The PDK used here is ASAP7 with modified .lib files: the timing, capacitance and power values were changed, while the .lef, .gds and wire RC files are unchanged. All results below are for the modified .lib, and differ from what the original PDK gives.

<file path="src/rtl/reaction_timer.sv">
// Drag-strip reaction timer: measures milliseconds from the green light to driver launch.
// It flags false starts (launch or red light before green) and runs that reach the ceiling.
module reaction_timer #(
  parameter int CLK_HZ = 50000000,
  parameter int MAX_MS = 9999
) (
  input  logic        CLOCK_50,
  input  logic        RST,
  input  logic        GRN,
  input  logic        RED,
  input  logic        GO,
  input  logic        CLR,
  output logic [13:0] TIME_MS,
  output logic        VALID,
  output logic        FOUL,
  output logic        TIMEOUT,
  output logic        BUSY
);

  localparam int TICKS = CLK_HZ / 1000;
  localparam int PW    = $clog2(TICKS);
  localparam logic [PW-1:0] PRESC_LAST = PW'(TICKS - 1);
  localparam logic [13:0]   MAX_T      = 14'(MAX_MS);
  localparam logic [13:0]   MAX_M1     = 14'(MAX_MS - 1);

  typedef enum logic [2:0] {
    S_IDLE   = 3'd0,
    S_ARMED  = 3'd1,
    S_TIMING = 3'd2,
    S_DONE   = 3'd3,
    S_FOULED = 3'd4
  } state_t;

  state_t        state_r, state_s;
  logic [PW-1:0] presc_r, presc_s;
  logic [13:0]   time_ms_r, time_ms_s;
  logic          valid_r, valid_s, foul_r, foul_s;
  logic          timeout_r, timeout_s, busy_r, busy_s;

  logic          go_meta_r, go_sync_r, go_prev_r, go_ok_r, launch_r;
  logic [1:0]    fill_r;
  logic          grn_prev_r, green_r;

  // GO synchronizer and registered launch/green event detection.
  // go_ok_r stays low until a genuinely sampled low GO is seen, so a GO held through reset cannot launch.
  always_ff @(posedge CLOCK_50 or negedge RST) begin
    if (!RST) begin
      go_meta_r  <= 1'b0;
      go_sync_r  <= 1'b0;
      go_prev_r  <= 1'b0;
      fill_r     <= 2'b00;
      go_ok_r    <= 1'b0;
      launch_r   <= 1'b0;
      grn_prev_r <= 1'b0;
      green_r    <= 1'b0;
    end else begin
      go_meta_r  <= GO;
      go_sync_r  <= go_meta_r;
      go_prev_r  <= go_sync_r;
      fill_r     <= {fill_r[0], 1'b1};
      go_ok_r    <= go_ok_r | (fill_r[1] & ~go_sync_r);
      launch_r   <= go_ok_r & go_sync_r & ~go_prev_r;
      grn_prev_r <= GRN;
      green_r    <= GRN & ~grn_prev_r;
    end
  end

  // Next-state and next-output computation.
  always_comb begin
    state_s   = state_r;
    presc_s   = presc_r;
    time_ms_s = time_ms_r;
    valid_s   = valid_r;
    foul_s    = foul_r;
    timeout_s = timeout_r;
    busy_s    = busy_r;
    case (state_r)
      S_IDLE: begin
        if (CLR) begin
          state_s   = S_ARMED;
          presc_s   = '0;
          time_ms_s = 14'd0;
          valid_s   = 1'b0;
          foul_s    = 1'b0;
          timeout_s = 1'b0;
          busy_s    = 1'b1;
        end else begin
          state_s = S_IDLE;
        end
      end
      S_ARMED: begin
        if (CLR) begin
          state_s   = S_ARMED;
          time_ms_s = 14'd0;
          valid_s   = 1'b0;
          foul_s    = 1'b0;
          timeout_s = 1'b0;
          busy_s    = 1'b1;
        end else if (launch_r || RED) begin
          // A launch coincident with green is still a zero-reaction foul.
          state_s   = S_FOULED;
          time_ms_s = 14'd0;
          foul_s    = 1'b1;
          busy_s    = 1'b0;
        end else if (green_r) begin
          state_s   = S_TIMING;
          presc_s   = '0;
          time_ms_s = 14'd0;
          busy_s    = 1'b1;
        end else begin
          state_s = S_ARMED;
        end
      end
      S_TIMING: begin
        if (CLR) begin
          state_s   = S_ARMED;
          presc_s   = '0;
          time_ms_s = 14'd0;
          valid_s   = 1'b0;
          timeout_s = 1'b0;
          busy_s    = 1'b1;
        end else if (launch_r) begin
          state_s = S_DONE;
          valid_s = 1'b1;
          busy_s  = 1'b0;
        end else if (presc_r == PRESC_LAST) begin
          presc_s = '0;
          if (time_ms_r >= MAX_M1) begin
            state_s   = S_DONE;
            time_ms_s = MAX_T;
            valid_s   = 1'b1;
            timeout_s = 1'b1;
            busy_s    = 1'b0;
          end else begin
            time_ms_s = time_ms_r + 14'd1;
          end
        end else begin
          presc_s = presc_r + {{(PW-1){1'b0}}, 1'b1};
        end
      end
      S_DONE, S_FOULED: begin
        if (CLR) begin
          state_s   = S_ARMED;
          presc_s   = '0;
          time_ms_s = 14'd0;
          valid_s   = 1'b0;
          foul_s    = 1'b0;
          timeout_s = 1'b0;
          busy_s    = 1'b1;
        end else begin
          state_s = state_r;
        end
      end
      default: begin
        state_s   = S_IDLE;
        presc_s   = '0;
        time_ms_s = 14'd0;
        valid_s   = 1'b0;
        foul_s    = 1'b0;
        timeout_s = 1'b0;
        busy_s    = 1'b0;
      end
    endcase
  end

  // State, prescaler and registered output flops.
  always_ff @(posedge CLOCK_50 or negedge RST) begin
    if (!RST) begin
      state_r   <= S_IDLE;
      presc_r   <= '0;
      time_ms_r <= 14'd0;
      valid_r   <= 1'b0;
      foul_r    <= 1'b0;
      timeout_r <= 1'b0;
      busy_r    <= 1'b0;
    end else begin
      state_r   <= state_s;
      presc_r   <= presc_s;
      time_ms_r <= time_ms_s;
      valid_r   <= valid_s;
      foul_r    <= foul_s;
      timeout_r <= timeout_s;
      busy_r    <= busy_s;
    end
  end

  assign TIME_MS = time_ms_r;
  assign VALID   = valid_r;
  assign FOUL    = foul_r;
  assign TIMEOUT = timeout_r;
  assign BUSY    = busy_r;

endmodule

</file>
<file path="config.mk">
export PLATFORM = asap7
export DESIGN_NAME = reaction_timer
export DESIGN_NICKNAME = d
export VERILOG_FILES = /design/src/rtl/reaction_timer.sv
export SDC_FILE = /design/constraint.sdc
export NUM_CORES = 1
export LEC_CHECK = 0
export ABC_AREA = 1
export BUFFER_PORTS_ARGS = -buffer_cell BUFx2_ASAP7_75t_R
export CELL_PAD_IN_SITES_DETAIL_PLACEMENT = 1
export CELL_PAD_IN_SITES_GLOBAL_PLACEMENT = 1
export CORE_MARGIN = 1
export CORE_UTILIZATION = 53
export CORNER = TC
export DETAILED_ROUTE_END_ITERATION = 12
export GPL_ROUTABILITY_DRIVEN = 0
export PLACE_DENSITY = 0.95
export RECOVER_POWER = 50
export SLEW_MARGIN = 0
export SYNTH_ARGS = -nofsm -noshare
export SYNTH_HDL_FRONTEND = slang
export SYNTH_SLANG_ARGS = --single-unit
export TC_NLDM_LIB_FILES = /design/modified/asap7sc7p5t_AO_RVT_TT_nldm_211120.lib /design/modified/asap7sc7p5t_INVBUF_RVT_TT_nldm_220122.lib /design/modified/asap7sc7p5t_OA_RVT_TT_nldm_211120.lib /design/modified/asap7sc7p5t_SIMPLE_RVT_TT_nldm_211120.lib /design/modified/asap7sc7p5t_SEQ_RVT_TT_nldm_220123.lib
export TNS_END_PERCENT = 20
</file>
<file path="constraint.sdc">
# times in ps, capacitances in fF
create_clock -name CLOCK_50 -period 750 [get_ports CLOCK_50]
set_input_delay 112.5 -clock CLOCK_50 [delete_from_list [all_inputs] [get_ports CLOCK_50]]
set_output_delay 112.5 -clock CLOCK_50 [all_outputs]
set_load 10 [all_outputs]
</file>
<file path="asap7_excerpts/config.mk">
# Some lines of asap7/config.mk
# The design's config.mk overrides what is set with ?=.
export DONT_USE_CELLS          = *x1p*_ASAP7* *xp*_ASAP7*
export DONT_USE_CELLS          += SDF* ICG*
export IO_PLACER_H             ?= M4
export IO_PLACER_V             ?= M5
export MIN_ROUTING_LAYER       ?= M2
export MIN_CLK_ROUTING_LAYER   ?= M4
export MAX_ROUTING_LAYER       ?= M7
</file>
<file path="asap7_excerpts/tech.lef">
# Some lines of asap7/lef/asap7_tech_1x_201209.lef
LAYER M1
  TYPE ROUTING ;
  DIRECTION VERTICAL ;
  PITCH 0.036 ;
  WIDTH 0.018 ;
END M1
LAYER M2
  TYPE ROUTING ;
  DIRECTION HORIZONTAL ;
  WIDTH 0.018 ;
  PITCH 0.045 0.036 ;
END M2
LAYER M3
  TYPE ROUTING ;
  DIRECTION VERTICAL ;
  PITCH 0.036 ;
  WIDTH 0.018 ;
END M3
LAYER M4
  TYPE ROUTING ;
  DIRECTION HORIZONTAL ;
  PITCH 0.048 ;
  WIDTH 0.024 ;
END M4
LAYER M5
  TYPE ROUTING ;
  DIRECTION VERTICAL ;
  PITCH 0.048 ;
  WIDTH 0.024 ;
END M5
LAYER M6
  TYPE ROUTING ;
  DIRECTION HORIZONTAL ;
  PITCH 0.064 ;
  WIDTH 0.032 ;
END M6
LAYER M7
  TYPE ROUTING ;
  DIRECTION VERTICAL ;
  PITCH 0.064 ;
  WIDTH 0.032 ;
  TYPE ROUTING ;
  DIRECTION VERTICAL ;
END M7
# Some lines of asap7/lef/asap7sc7p5t_28_R_1x_220121a.lef
SITE asap7sc7p5t
  CLASS CORE ;
  SIZE 0.054 BY 0.270 ;
END asap7sc7p5t
</file>
<file path="asap7_excerpts/setRC.tcl">
# Some lines of asap7/setRC.tcl
# kohm/um and fF/um, for estimates until the routed wires are extracted.
set_layer_rc -layer M2 -resistance 4.62311E-02 -capacitance 1.84542E-01
set_layer_rc -layer M3 -resistance 3.63251E-02 -capacitance 1.53955E-01
set_layer_rc -layer M4 -resistance 2.03083E-02 -capacitance 1.89434E-01
set_layer_rc -layer M5 -resistance 1.93005E-02 -capacitance 1.71593E-01
set_layer_rc -layer M6 -resistance 1.18619E-02 -capacitance 1.76146E-01
set_layer_rc -layer M7 -resistance 1.25311E-02 -capacitance 1.47030E-01
set_wire_rc -signal -resistance 3.23151E-02 -capacitance 1.73323E-01
set_wire_rc -clock -resistance 5.13971E-02 -capacitance 1.44549E-01
</file>
<file path="asap7_excerpts/modified/cells.lib">
/* modified .lib: these are not the original PDK's values */
/* An excerpt, not the whole library; the values are the modified ones that the flow read. It holds,
   for a selection of cell families, the type with the most total area after synthesis of the first
   run. It also covers part of the worst setup path after synthesis of the first run. Delay tables
   are given for some arcs of that path, cut to the rows and columns near its slews and loads. The
   other tables are samples, cut to their first index points. Units and nominal conditions, the same
   in each file, are given once. Other cells, attributes and tables are omitted. */
/* /design/modified/asap7sc7p5t_AO_RVT_TT_nldm_211120.lib (modified) */
library (asap7sc7p5t_AO_RVT_TT_nldm_211120) {
  delay_model : table_lookup;
  capacitive_load_unit (1,ff);
  leakage_power_unit : "1pW";
  time_unit : "1ps";
  voltage_unit : "1V";
  nom_voltage : 0.7;
  lu_table_template (delay_template_7x7_x1) {
    variable_1 : input_net_transition;
    variable_2 : total_output_net_capacitance;
  }
  cell (AO21x1_ASAP7_75t_R) {
    area : 0.08748;
    leakage_power () {
      value : 160.16;
    }
    pin (Y) {
      direction : output;
      function : "(A1 * A2) + (B)";
      timing () {
        related_pin : "A1";
        timing_sense : positive_unate;
        timing_type : combinational;
        cell_rise (delay_template_7x7_x1) {
          index_1 ("5, 10");
          index_2 ("0.72, 1.44, 2.88");
          values ( \
            "28.1036, 33.6196, 43.6428", \
            "29.971, 35.4843, 45.4983" \
          );
        }
      }
    }
    pin (A1) {
      direction : input;
      capacitance : 0.528224;
    }
    pin (A2) {
      direction : input;
      capacitance : 0.541519;
    }
    pin (B) {
      direction : input;
      capacitance : 0.5422;
    }
  }
}
/* /design/modified/asap7sc7p5t_INVBUF_RVT_TT_nldm_220122.lib (modified) */
library (asap7sc7p5t_INVBUF_RVT_TT_nldm_211120) {
  lu_table_template (delay_template_7x7_x1) {
    variable_1 : input_net_transition;
    variable_2 : total_output_net_capacitance;
  }
  cell (BUFx12f_ASAP7_75t_R) {
    area : 0.26244;
    pin (Y) {
      direction : output;
      function : "A";
      timing () {
        related_pin : "A";
        timing_sense : positive_unate;
        timing_type : combinational;
        cell_rise (delay_template_7x7_x1) {
          index_1 ("20, 40, 80, 160");
          index_2 ("11.52, 23.04");
          values ( \
            "30.7363, 36.8176", \
            "37.3982, 43.6026", \
            "46.5796, 52.8308", \
            "58.8349, 65.4225" \
          );
        }
      }
    }
    pin (A) {
      direction : input;
      capacitance : 2.81146;
    }
  }
  cell (BUFx3_ASAP7_75t_R) {
    area : 0.08748;
    leakage_power () {
      value : 421.55;
    }
    pin (Y) {
      direction : output;
      function : "A";
    }
    pin (A) {
      direction : input;
      capacitance : 0.755508;
    }
  }
  cell (INVx1_ASAP7_75t_R) {
    area : 0.04374;
    leakage_power () {
      value : 76.7382;
    }
    pin (Y) {
      direction : output;
      function : "!A";
      timing () {
        related_pin : "A";
        timing_sense : negative_unate;
        timing_type : combinational;
        cell_rise (delay_template_7x7_x1) {
          index_1 ("5, 10");
          index_2 ("0.72, 1.44, 2.88");
          values ( \
            "12.8473, 18.3047, 28.9704", \
            "16.1808, 21.6056, 32.202" \
          );
        }
      }
    }
    pin (A) {
      direction : input;
      capacitance : 0.892696;
    }
  }
}
/* /design/modified/asap7sc7p5t_OA_RVT_TT_nldm_211120.lib (modified) */
library (asap7sc7p5t_OA_RVT_TT_nldm_211120) {
  lu_table_template (delay_template_7x7_x1) {
    variable_1 : input_net_transition;
    variable_2 : total_output_net_capacitance;
  }
  cell (OAI21x1_ASAP7_75t_R) {
    area : 0.11664;
    leakage_power () {
      value : 273.166;
    }
    pin (Y) {
      direction : output;
      function : "(!A1 * !A2) + (!B)";
      timing () {
        related_pin : "A1";
        timing_sense : negative_unate;
        timing_type : combinational;
        cell_rise (delay_template_7x7_x1) {
          index_1 ("5, 10, 20");
          index_2 ("0.72, 1.44");
          values ( \
            "18.8035, 23.9901", \
            "21.5645, 26.8031", \
            "27.2913, 32.8019" \
          );
        }
      }
    }
    pin (A1) {
      direction : input;
      capacitance : 1.57961;
    }
    pin (A2) {
      direction : input;
      capacitance : 1.35255;
    }
    pin (B) {
      direction : input;
      capacitance : 1.77598;
    }
  }
}
/* /design/modified/asap7sc7p5t_SIMPLE_RVT_TT_nldm_211120.lib (modified) */
library (asap7sc7p5t_SIMPLE_RVT_TT_nldm_211120) {
  lu_table_template (delay_template_7x7_x1) {
    variable_1 : input_net_transition;
    variable_2 : total_output_net_capacitance;
  }
  power_lut_template (power_template_7x7_x1) {
    variable_1 : input_transition_time;
    variable_2 : total_output_net_capacitance;
  }
  cell (AND2x2_ASAP7_75t_R) {
    area : 0.08748;
    leakage_power () {
      value : 311.555;
    }
    pin (Y) {
      direction : output;
      function : "(A * B)";
      timing () {
        related_pin : "A";
        timing_sense : positive_unate;
        timing_type : combinational;
        cell_rise (delay_template_7x7_x1) {
          index_1 ("5, 10, 20");
          index_2 ("1.44, 2.88");
          values ( \
            "20.9951, 24.8666", \
            "22.3038, 26.1636", \
            "24.7981, 28.6513" \
          );
        }
      }
      internal_power () {
        related_pin : "B";
        rise_power (power_template_7x7_x1) {
          index_1 ("5, 10");
          index_2 ("1.44, 2.88, 5.76");
          values ( \
            "0.231128, 0.241592, 0.252306", \
            "0.226664, 0.237013, 0.247973" \
          );
        }
      }
    }
    pin (A) {
      direction : input;
      capacitance : 0.546158;
    }
    pin (B) {
      direction : input;
      capacitance : 0.594744;
    }
  }
  cell (NAND2x1_ASAP7_75t_R) {
    area : 0.08748;
    leakage_power () {
      value : 199.806;
    }
    pin (Y) {
      direction : output;
      function : "(!A) + (!B)";
      internal_power () {
        related_pin : "B";
        rise_power (power_template_7x7_x1) {
          index_1 ("5, 10, 20");
          index_2 ("0.72, 1.44");
          values ( \
            "0.337377, 0.350798", \
            "0.324105, 0.334619", \
            "0.310975, 0.318975" \
          );
        }
      }
    }
    pin (A) {
      direction : input;
      capacitance : 0.950576;
    }
    pin (B) {
      direction : input;
      capacitance : 0.950718;
    }
  }
  cell (NAND2x2_ASAP7_75t_R) {
    area : 0.1458;
    pin (Y) {
      direction : output;
      function : "(!A) + (!B)";
      timing () {
        related_pin : "A";
        timing_sense : negative_unate;
        timing_type : combinational;
        cell_rise (delay_template_7x7_x1) {
          index_1 ("20, 40, 80");
          index_2 ("1.44, 2.88, 5.76, 11.52");
          values ( \
            "16.8978, 20.1852, 26.4988, 38.9313", \
            "22.8856, 27.3061, 34.653, 47.2163", \
            "31.2152, 37.4558, 47.354, 62.9827" \
          );
        }
      }
    }
    pin (A) {
      direction : input;
      capacitance : 1.84517;
    }
    pin (B) {
      direction : input;
      capacitance : 1.95794;
    }
  }
  cell (NOR2x1_ASAP7_75t_R) {
    area : 0.08748;
    leakage_power () {
      value : 109.964;
    }
    pin (Y) {
      direction : output;
      function : "(!A * !B)";
    }
    pin (A) {
      direction : input;
      capacitance : 1.05143;
    }
    pin (B) {
      direction : input;
      capacitance : 1.06804;
    }
  }
  cell (NOR2x2_ASAP7_75t_R) {
    area : 0.1458;
    pin (Y) {
      direction : output;
      function : "(!A * !B)";
      timing () {
        related_pin : "A";
        timing_sense : negative_unate;
        timing_type : combinational;
        cell_fall (delay_template_7x7_x1) {
          index_1 ("40, 80, 160");
          index_2 ("1.44, 2.88");
          values ( \
            "31.7733, 38.5621", \
            "42.7398, 51.5031", \
            "57.878, 69.9208" \
          );
        }
      }
      timing () {
        related_pin : "B";
        timing_sense : negative_unate;
        timing_type : combinational;
        cell_fall (delay_template_7x7_x1) {
          index_1 ("80, 160");
          index_2 ("5.76, 11.52, 23.04");
          values ( \
            "62.0995, 86.0416, 123.085", \
            "83.5893, 116.504, 165.802" \
          );
        }
      }
    }
    pin (A) {
      direction : input;
      capacitance : 2.02733;
    }
    pin (B) {
      direction : input;
      capacitance : 2.15337;
    }
  }
  cell (OR3x1_ASAP7_75t_R) {
    area : 0.08748;
    leakage_power () {
      value : 171.889;
    }
    pin (Y) {
      direction : output;
      function : "(A) + (B) + (C)";
      timing () {
        related_pin : "A";
        timing_sense : positive_unate;
        timing_type : combinational;
        cell_rise (delay_template_7x7_x1) {
          index_1 ("5, 10, 20");
          index_2 ("0.72, 1.44");
          values ( \
            "14.7682, 18.1652", \
            "16.6282, 20.0187", \
            "19.8195, 23.2182" \
          );
        }
      }
    }
    pin (A) {
      direction : input;
      capacitance : 0.745301;
    }
    pin (B) {
      direction : input;
      capacitance : 0.696858;
    }
    pin (C) {
      direction : input;
      capacitance : 0.697218;
    }
  }
  cell (TIEHIx1_ASAP7_75t_R) {
    area : 0.04374;
    leakage_power () {
      value : 2.19208;
    }
    pin (H) {
      direction : output;
      function : "1";
    }
  }
  cell (XOR2x2_ASAP7_75t_R) {
    area : 0.16038;
    leakage_power () {
      value : 433.124;
    }
    pin (Y) {
      direction : output;
      function : "(A * !B) + (!A * B)";
      timing () {
        related_pin : "A";
        timing_sense : positive_unate;
        timing_type : combinational;
        when : "!B";
        cell_rise (delay_template_7x7_x1) {
          index_1 ("5, 10, 20");
          index_2 ("1.44, 2.88, 5.76");
          values ( \
            "25.3091, 29.6014, 36.9577", \
            "26.6344, 30.9238, 38.28", \
            "29.092, 33.3613, 40.6919" \
          );
        }
      }
    }
    pin (A) {
      direction : input;
      capacitance : 1.30759;
    }
    pin (B) {
      direction : input;
      capacitance : 1.38028;
    }
  }
}
/* /design/modified/asap7sc7p5t_SEQ_RVT_TT_nldm_220123.lib (modified) */
library (asap7sc7p5t_SEQ_RVT_TT_nldm_220123) {
  lu_table_template (delay_template_7x7) {
    variable_1 : input_net_transition;
    variable_2 : total_output_net_capacitance;
  }
  power_lut_template (passive_power_template_7x1) {
    variable_1 : input_transition_time;
  }
  cell (DFFASRHQNx1_ASAP7_75t_R) {
    area : 0.37908;
    leakage_power () {
      value : 686.761;
    }
    pin (QN) {
      direction : output;
      function : "IQN";
      timing () {
        related_pin : "CLK";
        timing_sense : non_unate;
        timing_type : rising_edge;
        cell_rise (delay_template_7x7) {
          index_1 ("5, 10");
          index_2 ("5.76, 11.52, 23.04");
          values ( \
            "96.5126, 126.132, 182.257", \
            "98.6228, 128.243, 184.366" \
          );
        }
      }
    }
    pin (CLK) {
      direction : input;
      capacitance : 0.634172;
      internal_power () {
        when : "(!D * !RESETN * !SETN * !QN)";
        rise_power (passive_power_template_7x1) {
          index_1 ("5, 10");
          values ( \
            "0.296386, 0.29316" \
          );
        }
      }
    }
    pin (D) {
      direction : input;
      capacitance : 0.7695;
    }
    pin (RESETN) {
      direction : input;
      capacitance : 1.01351;
    }
    pin (SETN) {
      direction : input;
      capacitance : 1.47885;
    }
    ff (IQN,IQNN) {
      clear : "!SETN";
      clocked_on : "CLK";
      next_state : "!D";
      preset : "!RESETN";
    }
  }
}
</file>
Results with the modified .lib:
; ---- Word-level counts from Yosys, hierarchy flattened
; Index checks and enable logic that the tools add are counted.
[word_totals]
out_inout_bits = 18
ff_bits = 46
[classes]
reduce_logical = 12
n_lt_le_gt_ge = 1
bitwise_logic = 9
mux = 48
n_addsub = 2
n_eq_ne = 18
[op_table]
columns = op, count
row1 = 2-to-1 mux 14 bit, 8
row2 = 2-to-1 mux 16 bit, 7
row3 = one-hot mux 16 bit (3 select lines), 1
row4 = one-hot mux 14 bit (3 select lines), 1
row5 = 2-to-1 mux 3 bit, 7
row6 = 2-to-1 mux 1 bit, 18
row7 = adder 16 x 1 -> 16 bit (second input constant), 1
row8 = equality test 16 bit (second input constant), 1
row9 = adder 14 x 1 -> 14 bit (second input constant), 1
row10 = >= comparator 14 bit (second input constant), 1
row11 = inequality test 3 bit (second input constant), 4
row12 = inequality test 4 bit (second input constant), 3
row13 = one-hot mux 3 bit (4 select lines), 1
row14 = AND reduction 4 bit, 3
row15 = AND reduction 3 bit, 3
row16 = inequality test 2 bit (second input constant), 4
row17 = equality test 3 x 2 -> 1 bit (second input constant), 2
row18 = one-hot mux 1 bit (3 select lines), 2
row19 = AND reduction 5 bit, 1
row20 = AND 1 bit, 4
row21 = inequality test 2 x 1 -> 1 bit (second input constant), 2
row22 = NOT 1 bit, 4
row23 = one-hot mux 1 bit (2 select lines), 2
row24 = OR reduction 4 bit, 1
row25 = other kinds (8), 8

; ---- Logic depth before layout (Yosys ltp)
; Gate-level depths: netlist of the first run.
[logic_depth]
word_depth = 6
mapped_depth = 11
ltp_nobuf = 11

; ---- Worst setup path after synthesis of the first run
; Ideal clock, no wire load.
[synth_path]
path_type = register -> register
start = register presc_r[0]
end = register time_ms_r[7], in the netlist TIME_MS[7]
required_ps = 715.9
setup_time_ps = 34.1
arrival_ps = 415.9
period_less_slack_ps = 450.0
setup_slack_ps = 300.0
n_path_buf = 1
stages_incl_launch_ff = 10
path_cell_list = DFFASRHQNx1 NOR2x2 NAND2x2 NOR2x2 NAND2x2 NAND2x2 NAND3x2 BUFx12f NAND2x2 NAND2x2
[synth_between]
elab_chain_cells = 3
[synth_lines]
columns = element, line
row1 = start: declaration, 35  ; logic [PW-1:0] presc_r, presc_s;
row2 = start signal: assignment, 178  ; presc_r <= presc_s;
row3 = equality test 16 bit, 126  ; end else if (presc_r == PRESC_LAST) begin
row4 = inequality test 3 bit (no source line), --
row5 = AND reduction 4 bit (no source line), --
row6 = end signal: assignment, 179  ; time_ms_r <= time_ms_s;
row7 = end: declaration, 36  ; logic [13:0] time_ms_r, time_ms_s;
; No other way between the ends.
; A chain may end at the register's enable or synchronous reset.

; ---- Worst setup path in the final report of the first run
[layout_path]
start = register presc_r[0]
end = register time_ms_r[1], in the netlist TIME_MS[1]
; The elaborated chain is that of the path after synthesis.

; ---- Use of the excerpt's cells after synthesis of the first run
[synth_cells_by_type]
columns = lib_cell, count, total_area_um2
row1 = DFFASRHQNx1, 46, 17.438
row2 = NAND2x1, 82, 7.173
row3 = NAND2x2, 26, 3.791
row4 = AND2x2, 29, 2.537
row5 = XOR2x2, 13, 2.085
row6 = INVx1, 43, 1.881
row7 = NOR2x1, 14, 1.225
row8 = OAI21x1, 9, 1.050
row9 = OR3x1, 11, 0.962
row10 = AO21x1, 5, 0.437
row11 = BUFx3, 4, 0.350
row12 = NOR2x2, 2, 0.292
row13 = BUFx12f, 1, 0.262
row14 = TIEHIx1, 1, 0.044
row15 = types not in the excerpt (13), 71, 8.588
row16 = total, 357, 48.114

; ---- Worst setup path after synthesis of the first run, arc by arc
; Ideal clock, no wire load.
[synth_launch]
path_type = register -> register
launch_clk_at_ps = 0.0
[synth_arcs]
columns = lib_cell, pins, edges, input_transition_ps, fanout, load_cap_fF, arc_delay_ps, t_out_ps
row1 = DFFASRHQNx1, CLK->QN, rise->rise, 0.0, 5, 6.47, 98.1, 98.1
row2 = NOR2x2, B->Y, rise->fall, 84.3, 5, 5.97, 64.1, 162.2
row3 = NAND2x2, A->Y, fall->rise, 70.3, 4, 4.87, 41.4, 203.6
row4 = NOR2x2, A->Y, rise->fall, 45.4, 2, 2.30, 37.5, 241.1
row5 = NAND2x2, A->Y, fall->rise, 37.7, 2, 2.58, 25.6, 266.6
row6 = NAND2x2, B->Y, rise->fall, 26.7, 9, 12.77, 32.6, 299.2
row7 = NAND3x2, A->Y, fall->rise, 48.4, 5, 6.61, 38.7, 337.9
row8 = BUFx12f, A->Y, rise->rise, 51.9, 10, 19.57, 44.5, 382.4
row9 = NAND2x2, B->Y, rise->fall, 29.0, 1, 1.77, 13.4, 395.8
row10 = NAND2x2, A->Y, fall->rise, 37.6, 1, 0.77, 20.2, 415.9
[synth_path_end]
arrival_ps = 415.9
required_ps = 715.9
setup_slack_ps = 300.0

Results with the modified .lib:
==> metrics.md, run 1 <==
| Metric | Value |
|---|---|
| Status | `finished, violations left` |
| Violations in the final reports | `slew limit` |
| DRC Markers | `0` |
| Tmin final | `a little over 500 ps` |
| Placed cell count | `487` |
| Port buffer count | `23` |
| Sequential fraction of the synthesis area | `36.24%` |
| F_max | `1966 MHz` |
| Headroom to the max-slew limit | `-17.36%` |
| Worst r2r src | `presc_r[0]$_DFFE_PN0P_` |
| Switching pwr | `0.1150 mW` |
| M2 Track Usage GR | `17.70%` |
| Unrepaired setup endpoints after global routing | `no` |
| Average via count per standard cell | `6.129` |
| Most frequent CP cell | `NAND2x2` |
| Fin cells | `497` |
| M3 Use GR | `19.73%` |
| Ordered list of cells on the worst path | `NOR2x2, NAND2x2, NOR2x2, NAND2x2, NAND2x2, NAND3x2, NAND2x1, NAND2x1` |
| Worst reg2reg path depth | `8` |
| Number of buffer and inverter stages on the critical path | `0` |
| Internal portion of total power | `0.1141 mW` |
| Net switching share of the total power | `50.18%` |
| Count of pins on the block boundary | `24` |
| Largest net degree at the start of global routing | `47` |
| Clock latency at the later pin of the worst-skew pair | `95 ps` |
| Maximum count of clock buffers along a single path | `2` |
| Leak pwr | `80.26 nW` |
| Detailed-placement wirelength estimate | `about 700 um` |
| Routed Wire Length | `around 880 um` |
| Reg power frac | `between 20% and 30%` |
| Area growth, synth to finish | `12.36%` |
| Count of cells along the worst hold path | `2` |
| Largest cells by area after synthesis | `DFFASRHQNx1 (36%), NAND2x1 (15%), NAND3x1 (8.7%)` |
| Layout Nets | `434` |
| Count of endpoints failing hold in the final timing report | `0` |
| CP max-delay cell | `DFFASRHQNx1` |
| 1st-iter DRT viols | `62` |
| Cts bufs inserted | `5` |
| Async S/R FF share, synth | `100.0%` |
| Comb power frac | `49.5%` |
| Total Power Consumption | `0.2292 mW` |
| Clock tree from TritonCTS | `done` |
| Dominant cell by count in the synthesized netlist | `NAND2x1` |
| Largest clock skew in the final design | `14.47 ps` |
| DR WL M4 | `41 um` |
| Gr usage total | `8.483%` |
| Hold crit path type | `input pin to flop` |
| Commonest cells in the synthesized netlist | `NAND2x1 (82), DFFASRHQNx1 (46), INVx1 (43), AND2x2 (29)` |
| Average wire length per cell after detail routing | `1.777 um` |
| Worst setup EP type | `flop` |
| # clock sinks | `46` |
| Top Usage Layer GRT | `M3` |
| Die area | `132.9 um^2` |
| Share of the synthesized area in the top cell type | `36.24%` |
| Buffer type at the clock tree root | `BUFx2` |
| Area inside the core boundary | `86.75 um^2` |
| Synth warn | `1` |
| Mean Syn Cell Area | `0.1348 um^2` |
| Setup TNS after final layout | `0 ps` |
| Number of different library cells in the post-synthesis netlist | `27` |
| Family with the most delay on the worst path | `simple AND/OR/NAND/NOR gates` |
| Flops & latches, synth | `46` |
| Setup violators final | `0` |
| Number of hold buffers added after cts | `0` |
| Diode insertion count for antenna repair | `0` |
| First-pass GRT wire length | `~1500 um` |
| Total overflow reported by the global router | `0` |
| Postcts setup bufs | `0` |
| Worst r2r dst | `TIME_MS[1]$_DFFE_PN0P_` |
| Tightest hold margin | `31.81 ps` |
| GRT M4 Usage | `1.554%` |
| Die height | `about 12 um` |
| Netlist Area Pre-Place | `48.11 um^2` |
| Part of the power in the clock network | `21.8%` |
| Top flip-flop cell by instance count after synthesis | `DFFASRHQNx1` |
| Via count | `3,046` |
| Worst EP required | `816 ps` |
| Die boundary width | `between 10 and 15 um` |
| Share of the core filled with cells in the final layout | `62.32%` |
| Final critical-path share of the clock period | `67.81%` |
| Drt pass-1 iters | `4` |
| Wire length on M3 | `500 um` |
| PwrDens | `4239 nW/um^2` |
| Number of fillers in the final layout | `roughly 670` |
| Synth area leader | `DFFASRHQNx1` |
| Number of cells produced by synthesis | `~360` |
| Terminating pin of the worst hold path | `go_meta_r$_DFF_PN0_` |
| Critical path arrival | `about 570 ps` |
| Share of cells above drive strength 1 | `25.64%` |
| Remaining number of nets flagged by the antenna check after routing | `0` |
| Worst min-delay path startpoint | `GO` |
| M2 wire length | `323 um` |
| Crit path launch | `presc_r[0]$_DFFE_PN0P_` |
| Reported max-cap violation count | `0` |
| CP max FO | `14` |
| Slack of the worst reg-to-reg path | `241 ps` |
| Worst setup SP type | `flop` |
| Worst stage delay on the critical path | `125 ps` |
| Slew at the pin closest to its max-slew limit | `375.5 ps` |
| Vias in the first global route | `3,056` |
| Fin. max-slew vios | `47` |
| H-tree levels | `2` |
| Initial cell density of the core | `55.46%` |
| Maximum vdd ir drop | `2.036 mV` |
| Floorplan row count | `34` |
| Worst Setup Path Type | `flop to flop` |
| Clock transition at the registers of the reported paths | `84 ps` |
| Resized cells post-CTS | `0` |
## per-stage QoR
step	worst slack, ps	instance area, um^2
after CTS	243.6	53.93
after detailed placement	260.5	53.04
after floorplan	300.0	50.13
final	241.4	54.06
after global routing	222.6	54.06
after global placement	272.5	53.04
## worst max-delay path by stage
stage | end | depth (start not counted) | slack, ps
2_1_floorplan | TIME_MS[7]$_DFFE_PN0P_ | 9 | 300
3_3_place_gp | TIME_MS[0]$_DFFE_PN0P_ | 7 | 272
3_5_place_dp | TIME_MS[1]$_DFFE_PN0P_ | 7 | 260
4_1_cts | TIME_MS[1]$_DFFE_PN0P_ | 8 | 244
5_1_grt | TIME_MS[1]$_DFFE_PN0P_ | 8 | 223
6_report | TIME_MS[1]$_DFFE_PN0P_ | 8 | 241
## state kept, by name, indices dropped and copies added (netlist names), 2 cells and up
signal	cells
TIME_MS	14
fill_r	2
presc_r	16
state_r	3
## cells by family (layout without fill, tap and decap cells)
kind of cell              count (synthesis)  in the layout  synth area share (%)
DFF                                      46             46                 36.24
other                                     1             47               0.09091
buffers and inverters                    53             79                 5.909
xor gates and xnor gates                 14             14                 4.667
and+or+nand+nor                         224            224                 48.67
AOI/OAI and AO/OA                        19             19                 4.424
## layout by cell type (no fill, tap or decap), drive strengths merged
cell type / instances
AND2: 29
AND3: 25
AND4: 4
AO21: 5
AOI21: 3
AOI22: 1
BUF: 31
CKINVDC: 1
DFFASRHQN: 46
INV: 47
NAND2: 108
NAND3: 27
NOR2: 16
OAI21: 9
OAI22: 1
OR2: 2
OR3: 11
OR4: 2
TIEHI: 47
XNOR2: 1
XOR2: 13
## power by group through the flow
| stage | logic, mW | clock network, mW | registers, mW |
|---|---|---|---|
| floorplan | 0.110 | 0 | 0.0667 |
| global placement | 0.111 | 0 | 0.0675 |
| global route | 0.118 | 0.0530 | 0.0663 |
| CTS | 0.113 | 0.0512 | 0.0658 |
| detailed placement | 0.113 | 0 | 0.0678 |
| finish | 0.113 | 0.0501 | 0.0658 |
## layout make-up
type | instances | area, um^2 | area share, %
clock buffer | 5 | 0.3645 | 0.6742
clock inverter | 3 | 0.5249 | 0.9709
inverter | 45 | 2.012 | 3.722
multi-input combinational | 257 | 27.79 | 51.40
sequential | 46 | 17.44 | 32.25
tap | 68 | 1.983 | 3.668
tie | 47 | 2.056 | 3.803
timing repair buffer | 26 | 1.895 | 3.506
## layer usage
layer  up-vias  part of all wire, %
M1        1206                    -
M2        1719                   37
M3          97                   57
M4          24                  4.6
M5           0                  2.0
M6           0                    0
M7           -                    0
(Power assumes the default switching activity.)
==> inputs of run 2 (changes only) <==
--- a/config.mk
+++ b/config.mk
@@ -10,11 +10,11 @@
 export CELL_PAD_IN_SITES_DETAIL_PLACEMENT = 1
 export CELL_PAD_IN_SITES_GLOBAL_PLACEMENT = 1
 export CORE_MARGIN = 1
-export CORE_UTILIZATION = 53
+export CORE_UTILIZATION = 49
 export CORNER = TC
 export DETAILED_ROUTE_END_ITERATION = 12
 export GPL_ROUTABILITY_DRIVEN = 0
-export PLACE_DENSITY = 0.95
+export PLACE_DENSITY = 0.94
 export RECOVER_POWER = 50
 export SLEW_MARGIN = 0
 export SYNTH_ARGS = -nofsm -noshare
==> constraint.sdc (replaced) <==
# times in ps, capacitances in fF
create_clock -name CLOCK_50 -period 510 [get_ports CLOCK_50]
set_input_delay 76.5 -clock CLOCK_50 [delete_from_list [all_inputs] [get_ports CLOCK_50]]
set_output_delay 76.5 -clock CLOCK_50 [all_outputs]
set_load 10 [all_outputs]
Results with the modified .lib:
==> run 2 against run 1 <==
The run still ends with slew limit unresolved. Critical path type unchanged. Largest power group unchanged. Critical endpoint is now TIME_MS[7]$_DFFE_PN0P_. Critical path depth decreased by 1. Sequential share of layout area decreased by 0.15 points. Maximum frequency rose by 7.2%.
==> metrics.md, run 2 (synthesis results as in run 1) <==
| Metric | Value |
|---|---|
| Fin cells | `505 (was 497)` |
| Ordered list of cells on the worst path | `NAND2x1, INVx1, AND3x1, NAND2x2, AND3x1, NAND3x1, NAND2x2 (was NOR2x2, NAND2x2, NOR2x2, NAND2x2, NAND2x2, NAND3x2, NAND2x1, NAND2x1)` |
| Layout Nets | `438 (was 434)` |
| Status | `finished, violations left (unchanged)` |
| Largest net degree at the start of global routing | `47 (unchanged)` |
| Area inside the core boundary | `96.05 um^2 (was 86.75 um^2)` |
| Number of buffer and inverter stages on the critical path | `1 (was 0)` |
| Hold crit path type | `input pin to flop (unchanged)` |
| Worst stage delay on the critical path | `114 ps (was 125 ps)` |
| Leading cell type in the layout, fill and taps excluded | `NAND2x1 (unchanged)` |
| CP max FO | `9 (was 14)` |
| Number of flip-flops in the largest register | `16 (unchanged)` |
| Remaining number of nets flagged by the antenna check after routing | `0 (unchanged)` |
| Drt pass-1 iters | `3 (was 4)` |
| Wire length on M3 | `481 um (was 500 um)` |
| M2 wire length | `325 um (was 323 um)` |
| Worst reg2reg path depth | `7 (was 8)` |
| First-pass GRT wire length | `1478 um (was 1480 um)` |
| Count of endpoints failing hold in the final timing report | `0 (unchanged)` |
| H-tree levels | `2 (unchanged)` |
| Reported max-cap violation count | `0 (unchanged)` |
| F_max | `2109 MHz (was 1966 MHz)` |
| Worst Setup Path Type | `flop to flop (unchanged)` |
| Final critical-path share of the clock period | `92.99% (was 67.81%)` |
| Slack of the worst reg-to-reg path | `36 ps (was 241 ps)` |
| Die height | `11.91 um (was 11.53 um)` |
| CP max-delay cell | `DFFASRHQNx1 (unchanged)` |
| Worst r2r src | `state_r[0]$_DFFE_PN0P_ (was presc_r[0]$_DFFE_PN0P_)` |
| Share of cells above drive strength 1 | `26.33% (was 25.64%)` |
| Critical path arrival | `541 ps (was 575 ps)` |
| Port buffer count | `23 (unchanged)` |
| Clock tree from TritonCTS | `done (unchanged)` |
| Terminating pin of the worst hold path | `green_r$_DFF_PN0_ (was go_meta_r$_DFF_PN0_)` |
| Total overflow reported by the global router | `0 (unchanged)` |
| DRC Markers | `0 (unchanged)` |
| Critical path depth | `7 (was 8)` |
| Count of pins on the block boundary | `24 (unchanged)` |
| Detailed-placement wirelength estimate | `683.7 um (was 680.4 um)` |
| Placed cell count | `493 (was 487)` |
| Unrepaired setup endpoints after global routing | `no (unchanged)` |
| Initial cell density of the core | `50.09% (was 55.46%)` |
| Maximum count of clock buffers along a single path | `2 (unchanged)` |
| Headroom to the max-slew limit | `-10.70% (was -17.36%)` |
| Worst r2r dst | `TIME_MS[7]$_DFFE_PN0P_ (was TIME_MS[1]$_DFFE_PN0P_)` |
| Leak pwr | `81.50 nW (was 80.26 nW)` |
| Fin. max-slew vios | `47 (unchanged)` |
| Routed Wire Length | `872 um (was 883 um)` |
| Gr usage total | `8.137% (was 8.483%)` |
| Vias in the first global route | `3,144 (was 3,056)` |
| Diode insertion count for antenna repair | `0 (unchanged)` |
| Setup TNS after final layout | `0 ps (unchanged)` |
| Slew at the pin closest to its max-slew limit | `354.2 ps (was 375.5 ps)` |
| Cts bufs inserted | `5 (unchanged)` |
| Worst setup SP type | `flop (unchanged)` |
| Leading cell types in the layout, fill and taps excluded | `NAND2x1 (82), TIEHIx1 (47), DFFASRHQNx1 (46) (unchanged)` |
| Clock transition at the registers of the reported paths | `75 ps (was 84 ps)` |
| Largest clock skew in the final design | `11.81 ps (was 14.47 ps)` |
| DR WL M4 | `47 um (was 41 um)` |
| Tmin final | `474.2 ps (was 508.6 ps)` |
| Count of cells along the worst hold path | `3 (was 2)` |
| Via count | `3,018 (was 3,046)` |
| Area growth, synth to finish | `12.88% (was 12.36%)` |
| Setup violators final | `0 (unchanged)` |
| Resized cells post-CTS | `0 (unchanged)` |
| Violations in the final reports | `slew limit (unchanged)` |
| Clock latency at the later pin of the worst-skew pair | `89 ps (was 95 ps)` |
| Buffer type at the clock tree root | `BUFx2 (unchanged)` |
| Average via count per standard cell | `5.976 (was 6.129)` |
| Worst min-delay path startpoint | `GRN (was GO)` |
| Worst setup EP type | `flop (unchanged)` |
| PwrDens | `6143 nW/um^2 (was 4239 nW/um^2)` |
| Average wire length per cell after detail routing | `1.727 um (was 1.777 um)` |
| Die boundary width | `11.91 um (was 11.53 um)` |
| Total Power Consumption | `0.3336 mW (was 0.2292 mW)` |
| Worst EP required | `577 ps (was 816 ps)` |
| Family with the most delay on the worst path | `simple AND/OR/NAND/NOR gates (unchanged)` |
| 1st-iter DRT viols | `91 (was 62)` |
| Register containing the most flip-flops in the final layout | `presc_r (unchanged)` |
| Floorplan row count | `36 (was 34)` |
| # clock sinks | `46 (unchanged)` |
| Die area | `141.8 um^2 (was 132.9 um^2)` |
| Maximum vdd ir drop | `3.374 mV (was 2.036 mV)` |
[run 2: changes by cell type in the layout (fill, tap and decap cells not counted), sizes merged]
cell and change:
INV -1, BUF +6, CKINVDC -1
[run 2: where the power goes]
group / switching, mW / total (mW) / internal (mW) / leakage [nW]
Sequential: 0.0105 / 0.0969 / 0.0863 / 16.5
Clock: 0.0457 / 0.0701 / 0.0244 / 1.46
Combinational: 0.106 / 0.167 / 0.0607 / 63.5
[run 2: layer usage]
layer / share of wire, % / track usage, % / vias to the layer above
M4: 5.4 / 1.619 / 21
M7: 0 / 0 / -
M5: 1.9 / 1.887 / 0
M6: 0 / 0 / 0
M1: - / - / 1214
M2: 37 / 17.44 / 1677
M3: 55 / 18.31 / 106
[run 2: through the flow]
stage          hold WS (ps)  util, %  area, um^2  setup WS (ps)
6_report              19.33    56.54       54.31          35.78
2_1_floorplan         50.68        -       50.13          59.98
5_1_grt               14.15    56.54       54.31          16.57
3_3_place_gp          71.49    55.59       53.39          65.27
4_1_cts               10.74    56.62       54.38          35.21
3_5_place_dp          72.93    55.59       53.39          50.12
[run 2: layout make-up]
| class | count | area [um^2] |
|---|---|---|
| inverter | 45 | 2.012 |
| multi-input combinational | 257 | 27.79 |
| fill | 720 | 41.74 |
| tap | 72 | 2.100 |
| clock buffer | 7 | 0.5978 |
| sequential | 46 | 17.44 |
| timing repair buffer | 30 | 2.216 |
| tie | 47 | 2.056 |
| clock inverter | 1 | 0.1021 |
[run 2: worst min-delay path, stage by stage]
cell	delay [ps]
BUFx2	20
BUFx2	25
AND2x2	21
[run 2: worst max-delay path by stage]
stage,start,endpoint
finish,state_r[0]$_DFFE_PN0P_,TIME_MS[7]$_DFFE_PN0P_
global route,state_r[0]$_DFFE_PN0P_,TIME_MS[1]$_DFFE_PN0P_
CTS,state_r[0]$_DFFE_PN0P_,TIME_MS[7]$_DFFE_PN0P_
detailed placement,state_r[0]$_DFFE_PN0P_,TIME_MS[7]$_DFFE_PN0P_
global placement,CLR,TIME_MS[2]$_DFFE_PN0P_
floorplan,presc_r[0]$_DFFE_PN0P_,TIME_MS[7]$_DFFE_PN0P_
[run 2: timing repair]
action                                 in CTS  in global routing
hold buffers                                4                  0
setup buffers                               0                  0
endpoints found under the hold margin       3                  0
